## src/rtl/dataout_pkg.sv

```systemverilog
// Shared types and defaults for the dataout output path.
package dataout_pkg;

  localparam int DATA_W        = 8;
  localparam int DEPTH_DEFAULT = 16;

  typedef logic [DATA_W-1:0] data_t;

endpackage

```

## src/rtl/dataout_fifo_mem.sv

```systemverilog
// Byte storage for the dataout FIFO: synchronous write, asynchronous read.
module dataout_fifo_mem
  import dataout_pkg::*;
#(
  parameter int  DEPTH = DEPTH_DEFAULT,
  localparam int PTR_W = $clog2(DEPTH)
) (
  input  logic             clk,
  input  logic             we,
  input  logic [PTR_W-1:0] wr_addr,
  input  data_t            wr_data,
  input  logic [PTR_W-1:0] rd_addr,
  output data_t            rd_data
);

  data_t mem [DEPTH];

  always_ff @(posedge clk) begin
    if (we) mem[wr_addr] <= wr_data;
  end

  assign rd_data = mem[rd_addr];

endmodule

```

## src/rtl/dataout_fifo.sv

```systemverilog
// Output byte FIFO feeding the dataout port: valid/full write side,
// ready/read pop side, occupancy and sticky overflow/underflow status.
module dataout_fifo
  import dataout_pkg::*;
#(
  parameter int  DEPTH = DEPTH_DEFAULT,
  localparam int CNT_W = $clog2(DEPTH + 1),
  localparam int PTR_W = $clog2(DEPTH)
) (
  input  logic             clk,
  input  logic             rst,
  input  logic             in_valid,
  input  data_t            in_data,
  output logic             in_full,
  output logic             ready,
  input  logic             read,
  output data_t            data_out,
  output logic [CNT_W-1:0] count,
  output logic             overflow,
  output logic             underflow
);

  logic [PTR_W-1:0] wr_ptr;
  logic [PTR_W-1:0] rd_ptr;
  logic             push;
  logic             pop;
  logic             drop;
  data_t            head;

  assign in_full = (count == CNT_W'(DEPTH));
  assign ready   = (count != '0);

  // A pop in the same cycle frees a slot, so a write at full is still accepted.
  assign pop  = read & ready;
  assign push = in_valid & (~in_full | pop);
  assign drop = in_valid & in_full & ~pop;

  dataout_fifo_mem #(.DEPTH(DEPTH)) u_mem (
    .clk     (clk),
    .we      (push & ~rst),
    .wr_addr (wr_ptr),
    .wr_data (in_data),
    .rd_addr (rd_ptr),
    .rd_data (head)
  );

  assign data_out = ready ? head : '0;

  always_ff @(posedge clk) begin
    if (rst) begin
      wr_ptr    <= '0;
      rd_ptr    <= '0;
      count     <= '0;
      overflow  <= 1'b0;
      underflow <= 1'b0;
    end else begin
      if (push) wr_ptr <= wr_ptr + 1'b1;
      if (pop)  rd_ptr <= rd_ptr + 1'b1;
      count <= count + CNT_W'(push) - CNT_W'(pop);
      if (drop)          overflow  <= 1'b1;
      if (read & ~ready) underflow <= 1'b1;
    end
  end

endmodule
```

## config.mk

```make
export PLATFORM = asap7
export DESIGN_NAME = dataout_fifo
export DESIGN_NICKNAME = d
export VERILOG_FILES = /design/src/rtl/dataout_pkg.sv /design/src/rtl/dataout_fifo_mem.sv /design/src/rtl/dataout_fifo.sv
export SDC_FILE = /design/constraint.sdc
export NUM_CORES = 1
export LEC_CHECK = 0
export ABC_AREA = 1
export BUFFER_PORTS_ARGS = -buffer_cell BUFx2_ASAP7_75t_R
export CORE_MARGIN = 1.2
export CORE_UTILIZATION = 50
export CORNER = TC
export CTS_CLUSTER_DIAMETER = 25
export DETAILED_ROUTE_END_ITERATION = 16
export PLACE_DENSITY = 0.69
export SYNTH_ARGS = -nofsm -noshare
export SYNTH_HDL_FRONTEND = slang
export SYNTH_SLANG_ARGS = --single-unit
export TNS_END_PERCENT = 50
```

## constraint.sdc

```tcl
# times in ps, capacitances in fF
create_clock -name clk -period 325 [get_ports clk]
set_clock_uncertainty 5 [all_clocks]
set_input_delay 65 -clock clk [delete_from_list [all_inputs] [get_ports clk]]
set_output_delay 65 -clock clk [all_outputs]
set_load 0.5 [all_outputs]
```

==> flow_summary.json, run 1 <==
{
  "status": "finished with violations",
  "failed_checks": "negative setup slack",
  "critical_path_class": "flip-flop to primary output",
  "seq_area_um2": 42.9,
  "p_leak_nw": 146,
  "drt_iter0_drc": 129,
  "place.gp.congestion": 0.532,
  "synthAdderAreaFrac_pct": 0.145,
  "synth.area.top_cells": "DFFHQNx1, NOR3x1, AOI21x1, NOR2x2, NAND2x1",
  "setup_slack_ps": -86.9,
  "synth_top_area_share_pct": 30.5,
  "fin_setup_tns_ps": -703,
  "synth.distinct_cells": 31,
  "critPathCaptureType": "primary output",
  "power_density_nw_per_um2": 13800,
  "grt_use_m2_pct": 20.8,
  "clk_pin_slew_worst_paths_ps": 17,
  "yosysWarnings": 1,
  "fin_nets": 1092,
  "use_m4_pct": 2.01,
  "cp_slowest_stage_delay_ps": 72,
  "critPathArrivalTime_ps": 342,
  "synth_comb_area_leader": "simple AND/OR/NAND/NOR gates",
  "hold_class": "primary input to flip-flop",
  "most-common-layout-cells": "INVx1, DFFHQNx1, AOI21x1",
  "tightest_slew_ps": 188,
  "grt_pass1_vias": 7938,
  "postCtsHoldBufs": 0,
  "clockRootBuffer": "BUFx4",
  "p_sw_uw": 766,
  "area_delta_synth_final_pct": 12.4,
  "final_common_cell": "INVx1",
  "clk_latency_ps": 84,
  "fp.dieH_um": 19.2,
  "finalSetupViolations": 18,
  "clkPwrFrac_pct": 26.4,
  "clock_path_buffers": 2,
  "synth_seq_cells": 147,
  "cts_buffers": 17,
  "synth_simple_gate_area_share_pct": 34.7,
  "netlist_area_um2": 141,
  "relSlewSlack_pct": 41.4,
  "ys_seq_area_share_pct": 30.5,
  "power_frac_seq_pct": 33.2,
  "grt_max_degree": 33,
  "io_buffers": 28,
  "slowest_stage": "DFFHQNx2",
  "switching_share_pct": 35.1,
  "drc": 0,
  "viasPerCell": 7.17,
  "m3_usage_pct": 18.8,
  "num_io_pins": 29,
  "n_antenna_cell": 0,
  "coreArea_um2": 275,
  "tritoncts": "done",
  "htreeDepth": 4,
  "synth_compound_area_share_pct": 20.8,
  "cpMostUsedCell": "AOI21x1",
  "routed_wirelength_mm": 2.76,
  "fin_crit_ps": 412,
  "rows": 61,
  "synth_top_area_cell": "DFFHQNx1",
  "die_w_um": 19.2,
  "finalHoldViolCount": 0,
  "wl_per_cell_um": 2.28,
  "grt_pass1_wl_mm": 4.13,
  "ant_nets": 0,
  "n_fill_cell": 1331,
  "drive_gt1_share_pct": 34.3,
  "drv_slew": 0,
  "clock.fmax_mhz": 2430,
  "period_share_pct": 127,
  "syn_area_per_cell_um2": 0.135,
  "yosys.area_share.xor_xnor_pct": 0.228,
  "stdcell_count": 1214,
  "place_inst": 1154,
  "syn-instance-count": 1043,
  "hpwl_mm": 1.66,
  "dr.pass1.iters": 4,
  "dr_total_vias": 8706,
  "drv_cap": 0,
  "cts.sinks": 147,
  "die_area_um2": 368,
  "synth_nets": 1056,
  "grt_overflow_total": 0,
  "vdd_ir_drop_max_uv": 6380,
  "p_int_mw": 1.42,
  "worstSetupStartpointType": "flip-flop",
  "cp_data_required_time_ps": 255,
  "crit_chain": "INVx4, BUFx6f, OA21x2, AO32x1, AOI21x1, NAND2x1, AOI21x1, BUFx2",
  "multi_input_area_um2": 83.8,
  "rsz0062_at_grt": "yes",
  "combPwrFrac_pct": 40.4,
  "grt_usage_pct": 8.90,
  "cp_max_fo": 20,
  "critPathTopFamily": "compound AO/OA/AOI/OAI gates",
  "top_usage_layer": "M2",
  "initial_core_util_pct": 51.2,
  "path_buf_inv": 3
}
## what timing repair did
item / in CTS / in global routing
cloned: 2 / 12
pin swaps: 7 / 36
setup endpoints to repair: 70 / 97
resized for setup: 21 / 91
setup buffers: 5 / 9
## synthesized netlist by cell type
library cell / count
NOR2x1: 20
OAI21x1: 9
INVx11: 3
FAx1: 1
AOI21x1: 142
OA21x2: 52
AND3x1: 8
NOR2x2: 111
AO32x1: 17
XOR2x2: 2
INVx1: 151
AND4x1: 1
NAND2x1: 97
BUFx3: 7
NOR3x1: 121
OA22x2: 1
BUFx6f: 4
BUFx2: 57
NAND2x2: 3
BUFx5: 5
AND2x2: 8
OR3x1: 7
BUFx12f: 22
AOI211x1: 1
AO221x1: 8
NOR3x2: 1
DFFHQNx1: 147
AO21x1: 33
INVx8: 1
BUFx4f: 1
OR2x2: 2
## layout make-up
cell class,count,area share (%)
Timing Repair Buffer,106,8.54
Clock inverter,7,0.406
Clock buffer,25,3.33
Multi-Input combinational cell,646,53.0
Inverter,155,4.75
Sequential cell,147,27.1
Tap cell,122,2.25
Timing Repair inverter,6,0.563
## worst paths after layout
| path | startpoint | to | slack (ps) | cells after the start |
|---|---|---|---|---|
| max | flip-flop | data_out[0] | -87 | 8 |
| min | rst | count[3] | 9 | 3 |
| max reg2reg | count[2] | count[4] | -11 | 13 |
| min reg2reg | u_mem.mem[8][0] | u_mem.mem[8][0] | 58 | 3 |
## flip-flops by register name (all words and copies together), names as in the netlist, named ones only
| register | cells |
|---|---|
| underflow | 1 |
| overflow | 1 |
| count | 5 |
| u_mem.mem | 128 |
| rd_ptr | 4 |
| wr_ptr | 4 |
## cells by family (layout without fill, tap and decap cells)
family,Yosys count,in the layout
fa+ha+maj,1,1
xor+xnor,2,2
compound gates,263,263
simple gates,379,380
buf+inv,251,299
flops,147,147
## worst reg2reg max path, stage by stage (launching register included)
cell	delay, ps
DFFHQNx2	67
NAND2x2	19
NOR2x1	17
AOI21x1	21
INVx1	18
NAND2x1	19
AOI21x1	15
INVx1	16
FAx1	19
INVx1	21
NOR2x1	15
AO32x1	37
NAND2x1	12
AND3x1	25
## metal layers
layer | up-vias | part of all wire, % | wire [um]
M1 | 3382 | - | -
M2 | 4934 | 39 | 1090
M3 | 353 | 52 | 1430
M4 | 37 | 7.4 | 204
M5 | 0 | 1.4 | 40
M6 | 0 | 0 | 0
M7 | - | 0 | 0
## power groups by stage
stage	Sequential, mW	Clock (mW)	Combinational (mW)
6_report	0.724	0.577	0.882
5_1_grt	0.728	0.597	0.927
4_1_cts	0.725	0.579	0.841
3_5_place_dp	0.742	0	0.799
3_3_place_gp	0.740	0	0.796
2_1_floorplan	0.739	0	0.651
## metrics by stage
step	setup WS, ps	area (um^2)	utilization (%)	hold WS, ps	power, mW
after floorplan	-39.1	141	-	56.6	1.39
after global placement	-15.7	141	51.3	58.6	1.54
after detailed placement	-19.0	141	51.3	59.0	1.54
after CTS	-89.2	148	54.0	7.22	2.15
after global routing	-99.6	158	57.5	6.39	2.25
final	-86.9	158	57.5	9.11	2.18
Power figures use the tool's default switching activity.
==> run 2: changes to the inputs <==
--- a/config.mk
+++ b/config.mk
@@ -14,3 +14,3 @@
 export DETAILED_ROUTE_END_ITERATION = 16
-export PLACE_DENSITY = 0.69
+export PLACE_DENSITY = 0.66
 export SYNTH_ARGS = -nofsm -noshare
==> constraint.sdc (replaced) <==
# times in ps, capacitances in fF
create_clock -name clk -period 470 [get_ports clk]
set_clock_uncertainty 5 [all_clocks]
set_input_delay 23.5 -clock clk [delete_from_list [all_inputs] [get_ports clk]]
set_output_delay 23.5 -clock clk [all_outputs]
set_load 0.5 [all_outputs]
==> run 2 against run 1 <==
First-iteration DRC count up 3.1%; critical endpoint is now data_out[4]; the flow now finishes without violations; non-clock buffer count down 46; final cell count decreased by 4.4%; sequential share of layout area grew 2.7 points; clock power fell by 31%; die area unchanged; power decreased by 35%; largest power group unchanged; global-route usage decreased by 0.11 points; register-to-register slack improved by 76 ps; flip-flop and latch count stayed put; combinational power shrank 42%; highest routed layer unchanged.
==> flow_summary.json, run 2 (synthesis results as in run 1) <==
{
  "io_buffers": 28,
  "reg2reg_setup_slack_ps": 65,
  "critPathArrivalTime_ps": 406,
  "vdd_ir_drop_max_uv": 4430,
  "most-common-layout-cells": "INVx1, DFFHQNx1, AOI21x1",
  "reg_top3": "u_mem.mem: 128 flops, count: 5 flops",
  "grt_use_m2_pct": 21.2,
  "final_common_cell": "INVx1",
  "worstSetupStartpointType": "flip-flop",
  "largest_register_ffs": 128,
  "crit_chain": "INVx3, BUFx10, OA21x2, AO32x1, AOI21x1, NAND2x1, AOI21x1, BUFx2",
  "die_w_um": 19.2,
  "clockRootBuffer": "BUFx4",
  "tightest_slew_ps": 242,
  "grt_usage_pct": 8.79,
  "n_fill_cell": 1426,
  "wl_m4_um": 184,
  "rsz0062_at_grt": "no",
  "cts_buffers": 17,
  "wl_m3_mm": 1.29,
  "fin_setup_tns_ps": 0,
  "coreArea_um2": 275,
  "cp_data_required_time_ps": 442,
  "fp.dieH_um": 19.2,
  "clock.fmax_mhz": 2300,
  "path_buf_inv": 3,
  "cp_slowest_stage_delay_ps": 65,
  "critPathCaptureType": "primary output",
  "grt_max_degree": 51,
  "drv_cap": 0,
  "initial_core_util_pct": 51.2,
  "cts.sinks": 147,
  "slowest_stage": "DFFHQNx2",
  "hpwl_mm": 1.51,
  "status": "finished clean",
  "drc": 0,
  "tritoncts": "done",
  "dr.pass1.iters": 3,
  "m3_usage_pct": 18.0,
  "finalHoldViolCount": 0,
  "grt_overflow_total": 0,
  "power_density_nw_per_um2": 9840,
  "drive_gt1_share_pct": 27.0,
  "critPathTopFamily": "buffers and inverters",
  "power_frac_seq_pct": 35.4,
  "die_area_um2": 368,
  "use_m4_pct": 1.89,
  "largest-register": "u_mem.mem",
  "combPwrFrac_pct": 36.4,
  "ant_nets": 0,
  "clkPwrFrac_pct": 28.1,
  "clk_pin_slew_worst_paths_ps": 19,
  "routed_wirelength_mm": 2.58,
  "drv_slew": 0,
  "rows": 61,
  "n_antenna_cell": 0,
  "dr_total_vias": 8407,
  "cpMostUsedCell": "AOI21x1",
  "clk_latency_ps": 86,
  "grt_pass1_wl_mm": 4.08,
  "num_io_pins": 29,
  "fin_nets": 1039,
  "place.gp.congestion": 0.521,
  "relSlewSlack_pct": 24.5,
  "grt_pass1_vias": 7853,
  "cp_max_fo": 40,
  "critical_path_class": "flip-flop to primary output",
  "clock_path_buffers": 2,
  "drt_iter0_drc": 133,
  "p_int_uw": 906,
  "p_sw_uw": 508,
  "m2_length_mm": 1.07,
  "period_share_pct": 92.4,
  "final_util_pct": 52.3,
  "wl_per_cell_um": 2.22,
  "fin_crit_ps": 434,
  "finalSetupViolations": 0,
  "area_delta_synth_final_pct": 2.09,
  "top_usage_layer": "M2",
  "p_leak_nw": 121,
  "cts_setup_buffers": 0,
  "switching_share_pct": 35.9,
  "viasPerCell": 7.24,
  "htreeDepth": 4,
  "hold_class": "primary input to flip-flop",
  "cts_resized": 0
}
==> run 2: metrics by stage <==
step / setup WS [ps] / total power, mW / hold WS, ps / std cells / area [um^2]
after floorplan: 100 / 0.961 / 41.2 / 1043 / 141
after global placement: 75.8 / 1.03 / 47.6 / 1114 / 136
after detailed placement: 71.3 / 1.03 / 47.6 / 1114 / 136
after CTS: 25.8 / 1.42 / 0.0258 / 1159 / 143
after global routing: 15.9 / 1.46 / 0.225 / 1161 / 144
final: 35.9 / 1.41 / 2.41 / 1161 / 144
==> run 2: layer usage <==
layer / vias to the layer above / part of all wire (%)
M1: 3306 / -
M2: 4736 / 41
M3: 329 / 50
M4: 36 / 7.1
M5: 0 / 1.4
M6: 0 / 0
M7: - / 0
==> run 2: what timing repair did <==
action	in CTS	in global routing
endpoints found under the hold margin	32	2
setup endpoints to repair	0	0
hold buffers	13	2
==> run 2: layout make-up <==
type	count	area, um^2	share of cell area [%]
inverters	155	7.39	5.15
clock inverters	11	1.21	0.843
repair buffers	60	5.03	3.50
clock buffers	21	4.88	3.40
multi-input cells	645	78.6	54.8
well taps	122	3.56	2.48
flip-flops and latches	147	42.9	29.9
==> run 2: path summary, 6_finish.rpt <==
check / from / to / depth (start not counted)
worst max-delay path: flip-flop / data_out[4] / 8
worst min-delay path: read / overflow / 5
worst max register to register: count[2] / u_mem.mem[12][2] / 8
worst min register to register: u_mem.mem[8][0] / u_mem.mem[8][0] / 3
==> run 2: worst min-delay path: cells and delay by family <==
kind / cells / cell delay (ps)
AND/OR/NAND/NOR: 1 / 19
buffers and inverters: 3 / 43
AO/OA/AOI/OAI: 1 / 22
==> run 2: power groups by stage <==
stage	logic [mW]	registers, mW	clock network (mW)
floorplan	0.450	0.511	0
global placement	0.514	0.514	0
detailed placement	0.516	0.515	0
CTS	0.520	0.502	0.400
global route	0.545	0.503	0.412
finish	0.515	0.501	0.398
